File: src/rtl/uart_alu_interface_pkg.sv
// uart_alu_interface_pkg: shared widths, ALU opcodes and FSM encoding for the TP2 UART/ALU link
package uart_alu_interface_pkg;
   localparam int NB_DATA_DEF = 8;
   localparam int NB_OP_DEF   = 6;
   localparam logic [5:0] OP_ADD = 6'b100000;
   localparam logic [5:0] OP_SUB = 6'b100010;
   localparam logic [5:0] OP_AND = 6'b100100;
   localparam logic [5:0] OP_OR  = 6'b100101;
   localparam logic [5:0] OP_XOR = 6'b100110;
   localparam logic [5:0] OP_SRA = 6'b000011;
   localparam logic [5:0] OP_SRL = 6'b000010;
   localparam logic [5:0] OP_NOR = 6'b100111;
   typedef enum logic [2:0] {
      WAIT_A  = 3'd0,
      WAIT_B  = 3'd1,
      WAIT_OP = 3'd2,
      EXEC    = 3'd3,
      SEND    = 3'd4,
      WAIT_TX = 3'd5
   } state_t;
endpackage

File: src/rtl/uart_alu_interface.sv
// uart_alu_interface: collects A, B, opcode bytes from uart_rx, drives the ALU, returns its result via uart_tx
//   i_clock/i_reset          clock, synchronous active-high reset
//   i_rx_done_tick/i_rx_data received byte strobe and value
//   i_tx_done_tick           transmitter finished the stop bit
//   i_alu_result             combinational ALU output
//   o_alu_a/o_alu_b/o_alu_op registered ALU operands and opcode
//   o_tx_start/o_tx_data     one-cycle send request and held result byte
//   o_busy/o_overrun         transaction in flight, sticky dropped-byte flag
module uart_alu_interface
   import uart_alu_interface_pkg::*;
#(
   parameter int NB_DATA = NB_DATA_DEF,
   parameter int NB_OP   = NB_OP_DEF
) (
   input  logic               i_clock,
   input  logic               i_reset,
   input  logic               i_rx_done_tick,
   input  logic [NB_DATA-1:0] i_rx_data,
   input  logic               i_tx_done_tick,
   input  logic [NB_DATA-1:0] i_alu_result,
   output logic [NB_DATA-1:0] o_alu_a,
   output logic [NB_DATA-1:0] o_alu_b,
   output logic [NB_OP-1:0]   o_alu_op,
   output logic               o_tx_start,
   output logic [NB_DATA-1:0] o_tx_data,
   output logic               o_busy,
   output logic               o_overrun
);
   state_t state, state_next;
   logic   drop;
   // bytes arriving while a result is being produced or sent have nowhere to go
   assign drop       = i_rx_done_tick && (state inside {EXEC, SEND, WAIT_TX});
   assign o_tx_start = state == SEND;
   always_comb begin
      state_next = state;
      case (state)
         WAIT_A:  state_next = i_rx_done_tick ? WAIT_B : WAIT_A;
         WAIT_B:  state_next = i_rx_done_tick ? WAIT_OP : WAIT_B;
         WAIT_OP: state_next = i_rx_done_tick ? EXEC : WAIT_OP;
         EXEC:    state_next = SEND;
         SEND:    state_next = WAIT_TX;
         WAIT_TX: state_next = i_tx_done_tick ? WAIT_A : WAIT_TX;
         default: state_next = WAIT_A;
      endcase
   end
   always_ff @(posedge i_clock) begin
      if (i_reset) begin
         state     <= WAIT_A;
         o_alu_a   <= '0;
         o_alu_b   <= '0;
         o_alu_op  <= '0;
         o_tx_data <= '0;
         o_busy    <= 1'b0;
         o_overrun <= 1'b0;
      end else begin
         state <= state_next;
         if (state == WAIT_A && i_rx_done_tick)
            o_alu_a <= i_rx_data;
         if (state == WAIT_B && i_rx_done_tick)
            o_alu_b <= i_rx_data;
         if (state == WAIT_OP && i_rx_done_tick) begin
            o_alu_op <= i_rx_data[NB_OP-1:0];
            o_busy   <= 1'b1;
         end
         // ALU inputs settled for a full cycle; sample its output
         if (state == EXEC)
            o_tx_data <= i_alu_result;
         if (state == WAIT_TX && i_tx_done_tick)
            o_busy <= 1'b0;
         if (drop)
            o_overrun <= 1'b1;
      end
   end
endmodule

File: config.mk
export PLATFORM = ihp-sg13g2
export DESIGN_NAME = uart_alu_interface
export DESIGN_NICKNAME = d
export VERILOG_FILES = /design/src/rtl/uart_alu_interface_pkg.sv /design/src/rtl/uart_alu_interface.sv
export SDC_FILE = /design/constraint.sdc
export NUM_CORES = 1
export LEC_CHECK = 0
export CAP_MARGIN = 40
export CORE_MARGIN = 20
export CORE_UTILIZATION = 60
export CTS_BUF_LIST = sg13g2_buf_16
export CTS_CLUSTER_SIZE = 4
export DETAILED_ROUTE_END_ITERATION = 7
export DONT_BUFFER_PORTS = 1
export GPL_TIMING_DRIVEN = 1
export PLACE_DENSITY = 0.8
export SYNTH_ARGS = -nofsm -noshare
export SYNTH_HDL_FRONTEND = slang
export SYNTH_SLANG_ARGS = --single-unit
File: constraint.sdc
create_clock -name i_clock -period 1.1 [get_ports i_clock]
set_clock_uncertainty 0.1 [all_clocks]
set_input_delay 0.055 -clock i_clock [delete_from_list [all_inputs] [get_ports i_clock]]
set_output_delay 0.055 -clock i_clock [all_outputs]
set_load 0.05 [all_outputs]
File: ihp-sg13g2_excerpts/config.mk
# Some lines of ihp-sg13g2/config.mk
# The design's config.mk overrides what is set with ?=.
export DONT_USE_CELLS += \
sg13g2_lgcp_1 \
sg13g2_sighold \
sg13g2_slgcp_1 \
sg13g2_dfrbp_2
export IO_PLACER_V ?= Metal2
export IO_PLACER_H ?= Metal3
export MIN_ROUTING_LAYER    ?= Metal2
export MAX_ROUTING_LAYER    ?= Metal5
File: ihp-sg13g2_excerpts/tech.lef
# Some lines of ihp-sg13g2/lef/sg13g2_tech.lef
LAYER Metal1
  TYPE ROUTING ;
  DIRECTION HORIZONTAL ;
  PITCH 0.42 ;
  WIDTH 0.16 ;
END Metal1
LAYER Metal2
  TYPE ROUTING ;
  DIRECTION VERTICAL ;
  PITCH 0.48 ;
  WIDTH 0.20 ;
END Metal2
LAYER Metal3
  TYPE ROUTING ;
  DIRECTION HORIZONTAL ;
  PITCH 0.42 ;
  WIDTH 0.20 ;
END Metal3
LAYER Metal4
  TYPE ROUTING ;
  DIRECTION VERTICAL ;
  PITCH 0.48 ;
  WIDTH 0.20 ;
END Metal4
LAYER Metal5
  TYPE ROUTING ;
  DIRECTION HORIZONTAL ;
  PITCH 0.42 ;
  WIDTH 0.20 ;
END Metal5
# Some lines of ihp-sg13g2/lef/sg13g2_stdcell.lef
SITE CoreSite
  CLASS CORE ;
  SIZE 0.48 BY 3.78 ;
END CoreSite
File: ihp-sg13g2_excerpts/setRC.tcl
# Some lines of ihp-sg13g2/setRC.tcl
# kohm/um and pF/um, for estimates until the routed wires are extracted.
set_layer_rc -layer Metal2 -resistance 2.53519E-03 -capacitance 1.69121E-04
set_layer_rc -layer Metal3 -resistance 1.54329E-03 -capacitance 1.82832E-04
set_layer_rc -layer Metal4 -resistance 6.31424E-04 -capacitance 1.66454E-04
set_layer_rc -layer Metal5 -resistance 6.84051E-04 -capacitance 8.57431E-05
set_wire_rc -signal -resistance 2.07259E-03 -capacitance 1.73072E-04
set_wire_rc -clock -resistance 2.48603E-03 -capacitance 1.44812E-04
File: ihp-sg13g2_excerpts/cells.lib
/* Excerpt of the cell library that the flow read, with its values unchanged. It holds, for a
   selection of cell families, the type with the most instances after synthesis of run 1. Some cells
   of the worst setup path after synthesis of run 1 are included. Some of that path's arcs have
   their delay table, in full. Further tables are examples, with their first few index points only.
   Everything else is left out. */
/* ihp-sg13g2/lib/sg13g2_stdcell_typ_1p20V_25C.lib */
library (sg13g2_stdcell_typ_1p20V_25C) {
  delay_model : table_lookup;
  capacitive_load_unit (1,pf);
  leakage_power_unit : "1pW";
  time_unit : "1ns";
  voltage_unit : "1V";
  nom_temperature : 25;
  nom_voltage : 1.2;
  operating_conditions (sg13g2_stdcell_typ_1p20V_25C) {
    process : 1;
    temperature : 25;
    voltage : 1.2;
  }
  lu_table_template (TIMING_DELAY_7x7ds1) {
    variable_1 : input_net_transition;
    variable_2 : total_output_net_capacitance;
  }
  power_lut_template (passive_POWER_7x1ds1) {
    variable_1 : input_transition_time;
  }
  cell (sg13g2_a21oi_1) {
    area : 9.072;
    cell_leakage_power : 114.477;
    pin (Y) {
      direction : "output";
      function : "!((A1*A2)+B1)";
    }
    pin (A1) {
      direction : "input";
      capacitance : 0.00301392;
      rise_capacitance : 0.00298592;
      fall_capacitance : 0.00304192;
    }
    pin (A2) {
      direction : "input";
      capacitance : 0.00304949;
      rise_capacitance : 0.00309582;
      fall_capacitance : 0.00300316;
    }
    pin (B1) {
      direction : "input";
      capacitance : 0.00287829;
      rise_capacitance : 0.0029488;
      fall_capacitance : 0.00280779;
    }
  }
  cell (sg13g2_and2_1) {
    area : 9.072;
    cell_leakage_power : 137.61;
    pin (X) {
      direction : "output";
      function : "(A*B)";
    }
    pin (A) {
      direction : "input";
      capacitance : 0.00254256;
      rise_capacitance : 0.00254437;
      fall_capacitance : 0.00254074;
    }
    pin (B) {
      direction : "input";
      capacitance : 0.00253612;
      rise_capacitance : 0.0025895;
      fall_capacitance : 0.00248274;
    }
  }
  cell (sg13g2_buf_4) {
    area : 14.5152;
    pin (X) {
      direction : "output";
      function : "A";
      timing () {
        related_pin : "A";
        timing_sense : positive_unate;
        timing_type : combinational;
        cell_fall (TIMING_DELAY_7x7ds1) {
          index_1 ("0.0186, 0.0966, 0.174, 0.3294, 0.6408, 1.263, 2.5074");
          index_2 ("0.001, 0.0936, 0.156, 0.2592, 0.432, 0.72, 1.2");
          values ( \
            "0.0624446, 0.126646, 0.162059, 0.219971, 0.3164, 0.47678, 0.744084", \
            "0.0998451, 0.165055, 0.200625, 0.258456, 0.354944, 0.515315, 0.782426", \
            "0.124525, 0.191821, 0.227359, 0.285247, 0.381483, 0.541902, 0.809068", \
            "0.159644, 0.231784, 0.267445, 0.325087, 0.421314, 0.581694, 0.848629", \
            "0.206049, 0.287523, 0.324136, 0.381138, 0.476863, 0.636349, 0.903047", \
            "0.260422, 0.356317, 0.393672, 0.451581, 0.546171, 0.704788, 0.970741", \
            "0.316414, 0.433542, 0.476436, 0.536923, 0.632485, 0.792146, 1.05667" \
          );
        }
      }
    }
    pin (A) {
      direction : "input";
      capacitance : 0.00370215;
      rise_capacitance : 0.0038592;
      fall_capacitance : 0.00354511;
    }
  }
  cell (sg13g2_dfrbpq_1) {
    area : 48.9888;
    cell_leakage_power : 510.516;
    pin (Q) {
      direction : "output";
      function : "IQ";
      timing () {
        related_pin : "CLK";
        timing_sense : non_unate;
        timing_type : rising_edge;
        cell_fall (TIMING_DELAY_7x7ds1) {
          index_1 ("0.0186, 0.0966, 0.174, 0.3294, 0.6408, 1.263, 2.5074");
          index_2 ("0.001, 0.0234, 0.039, 0.0648, 0.108, 0.18, 0.3");
          values ( \
            "0.154285, 0.209118, 0.243731, 0.300859, 0.396453, 0.555453, 0.820278", \
            "0.191894, 0.246853, 0.281603, 0.338701, 0.434144, 0.593605, 0.857955", \
            "0.217177, 0.272107, 0.306819, 0.363899, 0.459339, 0.618299, 0.883161", \
            "0.253708, 0.308658, 0.343414, 0.400468, 0.495945, 0.654813, 0.919667", \
            "0.304544, 0.359502, 0.394272, 0.451322, 0.546755, 0.705678, 0.97054", \
            "0.373717, 0.428682, 0.463415, 0.520528, 0.615938, 0.774976, 1.03977", \
            "0.460282, 0.51517, 0.549932, 0.607023, 0.702482, 0.861511, 1.12629" \
          );
        }
      }
    }
    pin (CLK) {
      direction : "input";
      capacitance : 0.00276968;
      rise_capacitance : 0.00296935;
      fall_capacitance : 0.00253673;
      internal_power () {
        rise_power (passive_POWER_7x1ds1) {
          index_1 ("0.0186, 0.0966, 0.174");
          values ( \
            "0.0110468, 0.0106605, 0.0106869" \
          );
        }
      }
    }
    pin (D) {
      direction : "input";
      capacitance : 0.00141962;
      rise_capacitance : 0.00140953;
      fall_capacitance : 0.00142972;
    }
    pin (RESET_B) {
      direction : "input";
      capacitance : 0.00508666;
      rise_capacitance : 0.00509659;
      fall_capacitance : 0.00507838;
    }
    ff (IQ,IQN) {
      clear : "RESET_B'";
      clocked_on : "CLK";
      next_state : "D";
    }
  }
  cell (sg13g2_mux2_1) {
    area : 18.144;
    cell_leakage_power : 246.339;
    pin (X) {
      direction : "output";
      function : "(!S*A0)+(S*A1)";
    }
    pin (A0) {
      direction : "input";
      capacitance : 0.00278055;
      rise_capacitance : 0.00282301;
      fall_capacitance : 0.00273808;
    }
    pin (A1) {
      direction : "input";
      capacitance : 0.00288461;
      rise_capacitance : 0.0029269;
      fall_capacitance : 0.00284232;
    }
    pin (S) {
      direction : "input";
      capacitance : 0.00505031;
      rise_capacitance : 0.00509659;
      fall_capacitance : 0.00500403;
    }
  }
  cell (sg13g2_nor2b_1) {
    area : 9.072;
    cell_leakage_power : 130.258;
    pin (Y) {
      direction : "output";
      function : "!(A+!B_N)";
    }
    pin (A) {
      direction : "input";
      capacitance : 0.00292348;
      rise_capacitance : 0.00299738;
      fall_capacitance : 0.00284958;
    }
    pin (B_N) {
      direction : "input";
      capacitance : 0.00226593;
      rise_capacitance : 0.00229613;
      fall_capacitance : 0.00223574;
    }
  }
}
# == Cells and area after synthesis of run 1, for the excerpt's cell types ==
# synth_cells_by_type
lib_cell,count,area_um2
dfrbpq_1,35,1714.6
nor2b_1,27,244.9
mux2_1,24,435.5
a21oi_1,11,99.8
and2_1,8,72.6
buf_4,1,14.5
types not in the excerpt (15),42,381.0
all cells,148,2962.9

# == Worst setup path after synthesis of run 1, arc by arc ==
# No wires, ideal clock.
# synth_path_start
path_kind,register to register
launch_clock_arrival_ns,0.0000
# synth_arcs
lib_cell,arc,edge_in_out,input_slew_ns,fanout,output_load_pF,arc_delay_ns,t_out_ns
dfrbpq_1,CLK -> Q,rise -> fall,0.0000,7,0.0210,0.1942,0.1942
nand2b_1,A_N -> Y,fall -> fall,0.0717,1,0.0036,0.0955,0.2897
buf_4,A -> X,fall -> fall,0.0376,8,0.0278,0.0902,0.3799
nor3_2,C -> Y,fall -> rise,0.0364,8,0.0408,0.2328,0.6127
mux2_1,S -> X,rise -> fall,0.2855,1,0.0014,0.2164,0.8291
# synth_path_end
arrival_ns,0.8291
required_time_ns,0.8782
slack_ns,0.0490

==> results of run 1 <==
cells by family after synthesis:
group / synth area share
muxes: 0.147
DFF: 0.579
buffers and inverters: 0.0306
other: 0.00245
and+or+nand+nor: 0.175
AOI/OAI and AO/OA: 0.0661
through the flow:
step                      setup slack (ps)  hold slack (ps)
after CTS                             22.1            0.633
after global placement                 108             26.8
after detailed placement              85.4             33.1
after floorplan                       49.0             64.3
cell usage after synthesis:
master,count,share of area
sg13g2_nand3_1,6,0.018
sg13g2_buf_1,4,0.0098
sg13g2_a21oi_1,11,0.034
sg13g2_nor2b_1,27,0.083
sg13g2_nor2b_2,2,0.0086
sg13g2_a22oi_1,1,0.0037
sg13g2_inv_1,2,0.0037
sg13g2_nor3_1,1,0.0031
sg13g2_buf_2,4,0.012
sg13g2_and2_1,8,0.024
sg13g2_buf_4,1,0.0049
sg13g2_nand3b_1,2,0.0086
sg13g2_nor2_1,4,0.0098
sg13g2_a21o_1,1,0.0043
sg13g2_o21ai_1,8,0.024
sg13g2_nand2b_1,3,0.0092
sg13g2_dfrbpq_1,35,0.58
sg13g2_nand2_1,2,0.0049
sg13g2_nor3_2,1,0.0055
sg13g2_tiehi,1,0.0024
sg13g2_mux2_1,24,0.15
==> implementation parameters, run 1 <==
Parameter                              Value

Yosys
  Gate count of the mapped netlist ... 148
  Mean area per synthesized cell ... 20.0 sq um
  Seq/Total Area, Yosys ... 0.579
  Register bit count reported by yosys ... 35
  Number of warnings printed during yosys synthesis ... 1
  Number of unique standard cell types used by synthesis ... 21
  Post-Synthesis Cell Area ... 2960 sq um

Global routing
  Largest net degree at the start of global routing ... 21
  Number of antenna violations at the first check in global routing ... 0

Floorplan
  Cell row count ... 17
  Initial core utilization ... 0.658
  I/O pin cnt ... 53
  Vertical die dimension ... 110 um
  Chip width ... 110 um

CTS
  Inserted Clock Buffers ... 9
  Clock H-tree levels ... 3
  Number of buffers inserted by hold repair at cts ... 30
  Root buffer cell ... sg13g2_buf_16
  Buffer levels on the longest clock path ... 2
  Resized Gates After CTS ... 0
  Clock net sink count ... 35
  Number of buffers inserted to repair setup after CTS ... 0

Place
  Detailed Place HPWL ... 4410 um
  Number of port buffers ... 0
  Total instance count after detailed placement ... 214
  Gpl congestion ... 0.513
  Instance area at placement ... 3440 sq um

Outcome
  Last step reached ... global routing
  Status ... aborted with a tool error
  Error that ended the run ... [ERROR DPL-0033] detailed placement checks failed during check placement.

STA
  Endpoint with the least setup slack after the last global-route repair ... o_alu_b[0]$_SDFFE_PP0P_/D
  Worst endpoint type ... register input
==> run 2: changes to the inputs <==
Settings changed: CORE_AREA set to 20 20 111 114, CORE_MARGIN 20 to unset, CORE_UTILIZATION 60 to unset, CTS_BUF_LIST sg13g2_buf_16 to unset, CTS_CLUSTER_SIZE 4 to unset, DIE_AREA set to 0 0 131 134, PLACE_DENSITY 0.8 to unset, PLACE_DENSITY_LB_ADDON set to 0.15.
==> run 2 against run 1 <==
Net effect:
- area after synthesis did not move
- synthesized cell count is the same
- the flow now finishes without violations
==> implementation parameters, run 2 <==
Parameter                              Value

Setup path
  Kind of start point of the critical path ... register
  Required time at the worst-slack endpoint ... 1100 ps
  Critical path fanouts, max ... 8
  Worst path arrival time ... 1030 ps
  Category of the worst setup path capture point ... register
  Worst Path Class, Setup ... reg2reg

CTS
  Insertion delay of the later-clocked pin in the worst-skew pair ... 220 ps
  Inserted Clock Buffers ... 9 (unchanged)
  Clock H-tree levels ... 3 (unchanged)
  CTS tree ... built
  Clock Pin Slew Worst Setup and Hold Paths ... 40 ps
  Root buffer cell ... sg13g2_buf_4
  Clock net sink count ... 35 (unchanged)
  Buffer levels on the longest clock path ... 2 (unchanged)

STA
  Transition time at the pin with the least slew margin ... 237 ps
  Number of hold violations in the final report ... 0
  Summed negative setup slack over all endpoints ... 0 ps
  Number of max-fanout violations in the final report ... 0
  Share of the clock period used by the worst path after layout ... 0.928
  Least setup slack across all paths after layout ... 79.0 ps
  Final setup violating endpoints ... 0
  Max Transition Viols Final ... 0
  Unrepaired setup endpoints after global routing ... false
  Min Clock Period, post-route ... 1020 ps
  Top achievable clock speed ... 0.979 GHz
  Max_slew headroom ... 0.905

Yosys
  Most instantiated cells after synthesis ... 35 x sg13g2_dfrbpq_1, 27 x sg13g2_nor2b_1, 24 x sg13g2_mux2_1
  Top flip-flop cell by instance count after synthesis ... sg13g2_dfrbpq_1
  Main combinational cell family by area after synthesis ... simple AND/OR/NAND/NOR gates
  Mean area per synthesized cell ... 20.0 sq um (unchanged)
  Post-synthesis cell type with the largest combined area ... sg13g2_dfrbpq_1
  Compound-Gate Fraction of Synth Area ... 0.0661 (unchanged)
  Gate count of the mapped netlist ... 148 (unchanged)
  Number of warnings printed during yosys synthesis ... 1 (unchanged)
  Basic-gate share of the synthesized area counting and, or, nand and nor cells ... 0.175 (unchanged)
  Number of unique standard cell types used by synthesis ... 21 (unchanged)
  Register bit count reported by yosys ... 35 (unchanged)
  Top-area cell type share of the netlist area ... 0.579 (unchanged)
  Post-synthesis share of cell area spent on xor and xnor gates ... 0 (unchanged)
  Post-Synthesis Cell Area ... 2960 sq um (unchanged)
  Most frequently used cell type in the post-synthesis netlist ... sg13g2_dfrbpq_1
  Multiplexer fraction of the synthesized cell area ... 0.147 (unchanged)
  Seq/Total Area, Yosys ... 0.579 (unchanged)
  Area contributors post-synth ... sg13g2_dfrbpq_1 58%, sg13g2_mux2_1 15%, sg13g2_nor2b_1 8.3%, sg13g2_a21oi_1 3.4%, sg13g2_and2_1 2.4%

Place
  Total instance count after detailed placement ... 215 (+0.47%)
  Number of port buffers ... 0 (unchanged)
  Setup Slack @ Placement ... 79.7 ps (-5.70 ps)
  Gpl congestion ... 0.522 (+1.7%)
  Detailed Place HPWL ... 4590 um (+4.0%)

Route
  Post-route DRC ... 0
  Total Metal3 wirelength after detailed routing ... 2710 um
  Antenna-violating nets left ... 0
  Total length of routed wires ... 6390 um
  Via count normalized by instance count ... 5.08
  First DRT Iteration DRCs ... 79
  Sum of routed wire segments on Metal2 ... 3570 um
  Drt pass-1 iters ... 4
  Drt wl/cell ... 24.5 um
  Metal4 wire length ... 111 um
  Total number of vias ... 1,326

Floorplan
  Area enclosed by the die boundary ... 17,600 sq um
  I/O pin cnt ... 53 (unchanged)
  Chip width ... 131 um (+19%)
  Tap cells ... 0
  Cell row count ... 24 (+7)
  Vertical die dimension ... 134 um (+22%)
  Core ar. ... 8230 sq um
  Initial core utilization ... 0.360 (-0.298)

Global routing
  Number of antenna violations at the first check in global routing ... 0
  Global-route total usage across every layer ... 0.0509
  Wire length of the first global-routing pass ... 9480 um
  Grt total ovfl ... 0
  Vias in the first global route ... 1,368
  Largest net degree at the start of global routing ... 31

Finish
  Area occupied by multi-input gates ... 1150 sq um
  Diodes inserted ... 0
  Most used cells in the layout excluding fill and tap cells ... 45 x sg13g2_buf_1, 35 x sg13g2_dfrbpq_1, 35 x sg13g2_tiehi
  Share of post-route cells with drive strength above 1 ... 0.0651
  Register area ... 1710 sq um
  Most common library cell in the layout ignoring fill and taps ... sg13g2_buf_1
  Final cell count without fillers ... 261
  Filler cell count in the final layout ... 480
  Count of nets after finishing ... 278
  Biggest regs ... o_alu_a: 8 flops, o_alu_b: 8 flops, o_tx_data: 8 flops
  Area growth, synth to finish ... 37.1%

Power and ir drop
  Maximum vdd ir drop ... 0.00438 V
  Power density over the cells ... 674 nW/um^2
  Leakage power of the design ... 281 nW

Run
  Count of max-cap constraint violations ... 0

Outcome
  Status ... complete, no violations

Hold path
  Classification of the worst-slack hold path ... in2reg
run 2: cell counts after synthesis:
Identical to the previous run, type by type.
run 2: routing by layer:
layer	part of all wire	track usage	up-vias
Metal1	-	-	713
Metal4	0.017	0	0
Metal2	0.56	0.136	595
Metal5	0	0	-
Metal3	0.42	0.0759	18
run 2: path summary, 6_finish.rpt:
| path | endpoint | from | cells past startpoint | slack, ps |
|---|---|---|---|---|
| min reg2reg | o_busy$_SDFFE_PP0P_ | o_busy$_SDFFE_PP0P_ | 2 | 190 |
| min | o_tx_data[7]$_SDFFE_PP0P_ | i_reset | 3 | 30 |
| max | o_tx_data[6]$_SDFFE_PP0P_ | state[2]$_SDFF_PP0_ | 4 | 80 |
| max reg2reg | o_tx_data[6]$_SDFFE_PP0P_ | state[2]$_SDFF_PP0_ | 4 | 80 |
run 2: area by class of cell:
| type | count | area share |
|---|---|---|
| flip-flops and latches | 35 | 0.422 |
| repair buffers | 74 | 0.191 |
| inverters | 2 | 0.00268 |
| multi-input cells | 101 | 0.283 |
| clock buffers | 9 | 0.0322 |
| tie cells | 35 | 0.0625 |
| clock inverters | 5 | 0.00670 |
run 2: worst max-delay path, stage by stage, from the launching register on:
cell             delay (ps)
sg13g2_dfrbpq_1         230
sg13g2_nand3b_1         160
sg13g2_buf_2            170
sg13g2_mux2_1           160
sg13g2_and2_1            90
run 2: logic make-up after synthesis:
logic type | Yosys count
multiplexers | 24
AND/OR/NAND/NOR | 56
other | 1
buffers and inverters | 11
flip-flops | 35
AO/OA/AOI/OAI | 21
run 2: per-stage QoR:
step | hold WS (ps) | power [mW] | instance area (sq um) | utilization
3_3_place_gp | 26.1 | 2.07 | 3450 | 0.419
5_1_grt | 28.3 | 2.84 | 4060 | 0.494
4_1_cts | 14.7 | 2.76 | 4000 | 0.486
2_1_floorplan | 64.3 | 2.03 | 3210 | -
6_report | 26.6 | 2.74 | 4060 | 0.494
3_5_place_dp | 29.6 | 2.07 | 3450 | 0.419
run 2: power by group:
group	total, mW	internal [mW]	switching, mW
clock	0.615	0.313	0.302
sequential	1.80	1.78	0.0140
combinational	0.327	0.145	0.182
run 2: repair_timing:
item | 4_1_cts | 5_1_grt
endpoints found under the setup margin | 0 | 11
setup buffers | 0 | 3
hold endpoints to repair | 35 | 0
resized for setup | 0 | 2
hold buffers | 24 | 0
No activity file was read; power rests on OpenSTA's default activity.
==> run 3: changes to the inputs <==
Settings changed: ABC_AREA set to 1, CAP_MARGIN 40 to unset.
==> run 3 against run 2 <==
Net effect:
- critical path depth up 1
- sequential power about the same
- core utilization down 1.5 points
- highest routed layer unchanged
==> implementation parameters, run 3 <==
Parameter                              Value

Power and ir drop
  Power density over the cells ... 707 nW/um^2 (+4.9%)
  Leakage power of the design ... 279 nW (-0.91%)
  Maximum vdd ir drop ... 0.00515 V (+17%)
  Total Power Consumption ... 2.78 mW (+1.6%)

Route
  First DRT Iteration DRCs ... 41 (-48%)
  Sum of routed wire segments on Metal2 ... 3430 um (-4.0%)
  Drt pass-1 iters ... 4 (unchanged)
  Post-route DRC ... 0 (unchanged)
  Metal4 wire length ... 47 um (-58%)
  Total length of routed wires ... 6160 um (-3.6%)
  Total number of vias ... 1,388 (+4.7%)
  Antenna-violating nets left ... 0 (unchanged)
  Total Metal3 wirelength after detailed routing ... 2680 um (-0.89%)
  Via count normalized by instance count ... 4.79 (-5.8%)
  Drt wl/cell ... 21.2 um (-13%)

Place
  Detailed Place HPWL ... 4790 um (+4.3%)
  Number of port buffers ... 0 (unchanged)
  Instance area at placement ... 3420 sq um (-0.79%)
  Total instance count after detailed placement ... 253 (+18%)
  Setup Slack @ Placement ... 86.2 ps (+6.49 ps)
  Gpl congestion ... 0.494 (-5.3%)

Hold path
  Worst Hold Path EP ... o_tx_data[2]$_SDFFE_PP0P_
  Classification of the worst-slack hold path ... reg2reg
  Instance count along the most critical hold path ... 2 (-1)
  Start point of the worst min-delay path ... o_tx_data[2]$_SDFFE_PP0P_

Finish
  Count of nets after finishing ... 307 (+10%)
  Register area ... 1710 sq um (unchanged)
  Most used cells in the layout excluding fill and tap cells ... 48 x sg13g2_nor2_1, 38 x sg13g2_buf_1, 35 x sg13g2_dfrbpq_1, 35 x sg13g2_tiehi, 24 x sg13g2_inv_1
  Filler cell count in the final layout ... 531 (+11%)
  Diodes inserted ... 0 (unchanged)
  Final cell count without fillers ... 290 (+11%)
  Biggest regs ... o_alu_a: 8 flops, o_alu_b: 8 flops, o_tx_data: 8 flops
  Area growth, synth to finish ... 30.7%
  Utilization after layout ... 0.478 (-0.0154)
  Post-route standard cell area excluding fillers ... 3940 sq um (-3.1%)
  Share of post-route cells with drive strength above 1 ... 0.0966 (+0.0314)
  Area occupied by multi-input gates ... 1010 sq um (-12%)
  Most common library cell in the layout ignoring fill and taps ... sg13g2_nor2_1

Floorplan
  Core ar. ... 8230 sq um (unchanged)
  Initial core utilization ... 0.366 (+0.00573)
  Area enclosed by the die boundary ... 17,600 sq um (unchanged)
  Vertical die dimension ... 134 um (unchanged)
  Cell row count ... 24 (unchanged)
  Tap cells ... 0 (unchanged)
  I/O pin cnt ... 53 (unchanged)
  Chip width ... 131 um (unchanged)

Yosys
  Gate count of the mapped netlist ... 187 (+26%)
  Number of unique standard cell types used by synthesis ... 19 (-9.5%)
  Area contributors post-synth ... sg13g2_dfrbpq_1 57%, sg13g2_nor2_1 12%, sg13g2_nand3_1 5.1%, sg13g2_nand2_1 4.3%, sg13g2_a21oi_1 3.9%
  Most frequently used cell type in the post-synthesis netlist ... sg13g2_nor2_1
  Top flip-flop cell by instance count after synthesis ... sg13g2_dfrbpq_1
  Most instantiated cells after synthesis ... 49 x sg13g2_nor2_1, 35 x sg13g2_dfrbpq_1, 20 x sg13g2_inv_1
  Number of warnings printed during yosys synthesis ... 1 (unchanged)
  Register bit count reported by yosys ... 35 (unchanged)
  Mean area per synthesized cell ... 16.1 sq um (-20%)
  Post-Synthesis Cell Area ... 3010 sq um (+1.6%)
  Seq/Total Area, Yosys ... 0.570 (-0.00908)
  Top-area cell type share of the netlist area ... 0.570 (-0.00908)
  Post-synthesis cell type with the largest combined area ... sg13g2_dfrbpq_1

STA
  Summed negative setup slack over all endpoints ... 0 ps (unchanged)
  Final setup violating endpoints ... 0 (unchanged)
  Transition time at the pin with the least slew margin ... 241 ps (+3.31 ps)
  Least setup slack across all paths after layout ... 90.7 ps (+11.6 ps)
  Top achievable clock speed ... 0.991 GHz (+1.2%)
  Min Clock Period, post-route ... 1010 ps (-11.6 ps)
  Share of the clock period used by the worst path after layout ... 0.918 (-0.0106)
  Number of hold violations in the final report ... 0 (unchanged)
  Number of max-fanout violations in the final report ... 0 (unchanged)
  Unrepaired setup endpoints after global routing ... false
  Max Transition Viols Final ... 0 (unchanged)
  WHS ... 186 ps (+160 ps)
  Max_slew headroom ... 0.904 (-0.00132)

Setup path
  Cells on worst reg2reg path ... 5 (+1)
  Reg2reg start ... state[2]$_SDFF_PP0_
  Setup slack of the most critical reg-to-reg path ... 90 ps (about the same)
  Number of buffers and inverters on the critical path ... 2 (+1)
  Slowest stage delay, CP ... 240 ps (about the same)
  Number of stages on the worst setup path ... 5 (+1)
  Worst Path Class, Setup ... reg2reg
  Worst path arrival time ... 1010 ps (-20 ps)
  Slowest cell on the critical path ... sg13g2_dfrbpq_1
  Chain of cells forming the critical path ... inv_1 -> nand3_1 -> buf_2 -> o21ai_1 -> a21oi_1
  Kind of start point of the critical path ... register
  Critical path fanouts, max ... 8 (unchanged)
  End of the worst register-to-register path ... o_tx_data[6]$_SDFFE_PP0P_
  Category of the worst setup path capture point ... register
  Crit-path leading delay family ... buffers and inverters
  Required time at the worst-slack endpoint ... 1100 ps (about the same)

CTS
  Clock net sink count ... 35 (unchanged)
  Root buffer cell ... sg13g2_buf_4
  Clock Pin Slew Worst Setup and Hold Paths ... 40 ps (about the same)
  Insertion delay of the later-clocked pin in the worst-skew pair ... 220 ps (about the same)
  Buffer levels on the longest clock path ... 2 (unchanged)
  CTS tree ... built
  Inserted Clock Buffers ... 9 (unchanged)
  Clock H-tree levels ... 3 (unchanged)

Global routing
  Number of antenna violations at the first check in global routing ... 0 (unchanged)
  Vias in the first global route ... 1,488 (+8.8%)
  Wire length of the first global-routing pass ... 9750 um (+2.9%)
  Grt total ovfl ... 0 (unchanged)
  Global-route total usage across every layer ... 0.0517 (+0.000871)
  Largest net degree at the start of global routing ... 11 (-65%)

Outcome
  Status ... complete, no violations

Run
  Count of max-cap constraint violations ... 0 (unchanged)
run 3: worst max-delay path by stage:
stage / endpoint / start / slack, ps
2_1_floorplan: o_tx_start / state[1]$_SDFF_PP0_ / 210
6_report: o_tx_data[6]$_SDFFE_PP0P_ / state[2]$_SDFF_PP0_ / 90
3_3_place_gp: o_alu_b[7]$_SDFFE_PP0P_ / state[0]$_SDFF_PP0_ / 90
4_1_cts: o_tx_data[1]$_SDFFE_PP0P_ / i_reset / 10
3_5_place_dp: o_tx_data[0]$_SDFFE_PP0P_ / state[2]$_SDFF_PP0_ / 90
5_1_grt: o_alu_a[3]$_SDFFE_PP0P_ / state[0]$_SDFF_PP0_ / 6
run 3: layer usage:
layer / share of wire / global-route usage / vias to the layer above
Metal5: 0 / 0 / -
Metal3: 0.44 / 0.0779 / 8
Metal4: 0.0076 / 0 / 0
Metal1: - / - / 789
Metal2: 0.56 / 0.138 / 591
run 3: cell families (layout without fill, tap and decap cells):
family / count (synthesis) / in the layout / synth area share
AOI/OAI and AO/OA: 23 / 23 / 0.0693
DFF: 35 / 35 / 0.570
and+or+nand+nor: 97 / 97 / 0.265
other: 1 / 35 / 0.00241
buffers and inverters: 31 / 100 / 0.0934
run 3: final cells by class:
type | count | share of cell area
Timing Repair Buffer | 63 | 0.166
Inverter | 23 | 0.0355
Multi-Input combinational cell | 120 | 0.258
Sequential cell | 35 | 0.436
Clock buffer | 9 | 0.0332
Tie cell | 35 | 0.0645
Clock inverter | 5 | 0.00692
run 3: worst register-to-register path: stages (launching register included):
cell	delay, ps
sg13g2_dfrbpq_1	240
sg13g2_inv_1	90
sg13g2_nand3_1	150
sg13g2_buf_2	160
sg13g2_o21ai_1	100
sg13g2_a21oi_1	50
run 3: repair_timing:
item,CTS,global route
hold buffers,19,0
setup buffers,0,3
hold endpoints to repair,35,0
resized for setup,1,7
endpoints found under the setup margin,1,21
run 3: where the power goes:
group          internal (mW)  total (mW)  switching, mW
clock                  0.313       0.624          0.310
sequential              1.80        1.83         0.0288
combinational          0.107       0.328          0.222
total                   2.22        2.78          0.561
==> run 4: changes to the inputs <==
Settings changed: CAP_MARGIN set to 20, PLACE_DENSITY set to 0.56, PLACE_DENSITY_LB_ADDON 0.15 to unset.
==> run 4 against run 3 <==
Net effect:
- critical path depth grew 1
- count of clock-buffer cells in the layout unchanged
- first-iteration DRC count grew 2.4%
- flip-flop and latch count is the same
- die area unchanged
- combinational power barely moved
- register-to-register slack worse by 20 ps
- largest power group unchanged
- setup slack lost 18 ps
- sequential power about the same
- global-route usage barely moved
- design area up 0.23%
==> implementation parameters, run 4 (synthesis results as in run 3) <==
Parameter                              Value

Floorplan
  Initial core utilization ... 0.366 (unchanged)
  Core ar. ... 8230 sq um (unchanged)
  Area enclosed by the die boundary ... 17,600 sq um (unchanged)
  Cell row count ... 24 (unchanged)
  Chip width ... 131 um (unchanged)
  Vertical die dimension ... 134 um (unchanged)
  I/O pin cnt ... 53 (unchanged)
  Tap cells ... 0 (unchanged)

STA
  Unrepaired setup endpoints after global routing ... false
  Share of the clock period used by the worst path after layout ... 0.934 (+0.0164)
  Number of hold violations in the final report ... 0 (unchanged)
  Number of max-fanout violations in the final report ... 0 (unchanged)
  Max_slew headroom ... 0.905 (+0.00100)
  Max Transition Viols Final ... 0 (unchanged)
  Final setup violating endpoints ... 0 (unchanged)
  Summed negative setup slack over all endpoints ... 0 ps (unchanged)
  Min Clock Period, post-route ... 1030 ps (+18.0 ps)
  Top achievable clock speed ... 0.973 GHz (-1.8%)
  Transition time at the pin with the least slew margin ... 238 ps (-2.51 ps)

Route
  Antenna-violating nets left ... 0 (unchanged)
  Total number of vias ... 1,435 (+3.4%)
  Total length of routed wires ... 6050 um (-1.8%)
  Drt wl/cell ... 20.6 um (-2.8%)
  Drt pass-1 iters ... 4 (unchanged)
  Via count normalized by instance count ... 4.90 (+2.3%)
  First DRT Iteration DRCs ... 42 (+2.4%)
  Post-route DRC ... 0 (unchanged)

Setup path
  Number of buffers and inverters on the critical path ... 2 (unchanged)
  Worst path arrival time ... 1030 ps (+20 ps)
  Slowest stage delay, CP ... 230 ps (about the same)
  Slowest cell on the critical path ... sg13g2_dfrbpq_2
  Critical path fanouts, max ... 7 (-1)
  Most common cell on crit path ... sg13g2_nor2_1
  Worst Path Class, Setup ... reg2reg
  Required time at the worst-slack endpoint ... 1110 ps (about the same)
  Chain of cells forming the critical path ... inv_1 -> nand3_1 -> nor2_2 -> buf_1 -> nor2_1 -> nor2_1
  Crit-path leading delay family ... simple AND/OR/NAND/NOR gates
  Category of the worst setup path capture point ... register
  Kind of start point of the critical path ... register

Finish
  Count of nets after finishing ... 310 (+0.98%)
  Diodes inserted ... 0 (unchanged)
  Register area ... 1720 sq um (+0.21%)
  Most used cells in the layout excluding fill and tap cells ... 49 x sg13g2_nor2_1, 43 x sg13g2_buf_1, 35 x sg13g2_tiehi
  Biggest regs ... o_alu_a: 8 flops, o_alu_b: 8 flops, o_tx_data: 8 flops
  Area growth, synth to finish ... 31.0%
  Share of post-route cells with drive strength above 1 ... 0.0922 (-0.00440)
  Area occupied by multi-input gates ... 1010 sq um (-0.36%)
  Most common library cell in the layout ignoring fill and taps ... sg13g2_nor2_1
  Filler cell count in the final layout ... 530 (-0.19%)

CTS
  Clock Pin Slew Worst Setup and Hold Paths ... 40 ps (about the same)
  Insertion delay of the later-clocked pin in the worst-skew pair ... 230 ps (about the same)
  Clock net sink count ... 35 (unchanged)
  CTS tree ... built
  Root buffer cell ... sg13g2_buf_4
  Buffer levels on the longest clock path ... 2 (unchanged)
  Clock H-tree levels ... 3 (unchanged)
  Inserted Clock Buffers ... 9 (unchanged)

Hold path
  Classification of the worst-slack hold path ... reg2reg

Place
  Number of port buffers ... 0 (unchanged)
  Detailed Place HPWL ... 4640 um (-3.1%)
  Gpl congestion ... 0.488 (-1.3%)

Global routing
  Wire length of the first global-routing pass ... 9600 um (-1.5%)
  Global-route total usage across every layer ... 0.0513 (-0.000465)
  Grt total ovfl ... 0 (unchanged)
  Vias in the first global route ... 1,534 (+3.1%)
  Number of antenna violations at the first check in global routing ... 0 (unchanged)
  Largest net degree at the start of global routing ... 11 (unchanged)

Power and ir drop
  Power density over the cells ... 705 nW/um^2 (-0.39%)
  Total Power Consumption ... 2.78 mW (-0.16%)
  Leakage power of the design ... 277 nW (-0.76%)
  Maximum vdd ir drop ... 0.00515 V (about the same)

Run
  Count of max-cap constraint violations ... 0 (unchanged)

Outcome
  Status ... complete, no violations
[run 4: where the power goes]
group | switching, mW | total (mW) | internal, mW
combinational | 0.223 | 0.329 | 0.106
sequential | 0.0258 | 1.83 | 1.80
clock | 0.307 | 0.620 | 0.313
total | 0.556 | 2.78 | 2.22
[run 4: layer usage]
metal	vias up	global-route usage	wire length, um
Metal5	-	0	0
Metal4	0	0	93
Metal3	21	0.0753	2630
Metal2	622	0.139	3320
Metal1	792	-	-
[run 4: area by class of cell]
cell class	instances	area share
multi-input combinational	120	0.256
timing repair buffer	66	0.168
clock buffer	9	0.0331
sequential	35	0.436
clock inverter	5	0.00690
inverter	23	0.0354
tie	35	0.0644
[run 4: final timing paths]
path	start	endpoint	slack, ps	depth (start not counted)
hold reg to reg	o_tx_data[6]$_SDFFE_PP0P_	o_tx_data[6]$_SDFFE_PP0P_	180	2
setup / recovery	state[2]$_SDFF_PP0_	o_busy$_SDFFE_PP0P_	70	6
hold / removal	o_tx_data[6]$_SDFFE_PP0P_	o_tx_data[6]$_SDFFE_PP0P_	180	2
setup reg to reg	state[2]$_SDFF_PP0_	o_busy$_SDFFE_PP0P_	70	6
[run 4: repair_timing]
item / in CTS / in global routing
hold endpoints to repair: 35 / 0
setup buffers: 0 / 3
setup endpoints to repair: 0 / 18
resized for setup: 0 / 7
hold buffers: 19 / 0
[run 4: per-stage QoR]
stage / hold slack [ps] / setup WS, ps / std cells / area, sq um / util
4_1_cts: 189 / 28.3 / 289 / 3900 / 0.474
2_1_floorplan: 63.5 / 213 / 221 / 3260 / -
3_3_place_gp: 15.6 / 114 / 256 / 3430 / 0.417
3_5_place_dp: 17.4 / 104 / 256 / 3430 / 0.417
6_report: 185 / 72.6 / 293 / 3940 / 0.479
5_1_grt: 193 / 1.94 / 293 / 3940 / 0.479
[run 4: worst register-to-register path, stage by stage, from the launching register on]
cell	delay (ps)
sg13g2_dfrbpq_2	230
sg13g2_inv_1	70
sg13g2_nand3_1	130
sg13g2_nor2_2	180
sg13g2_buf_1	120
sg13g2_nor2_1	30
sg13g2_nor2_1	50
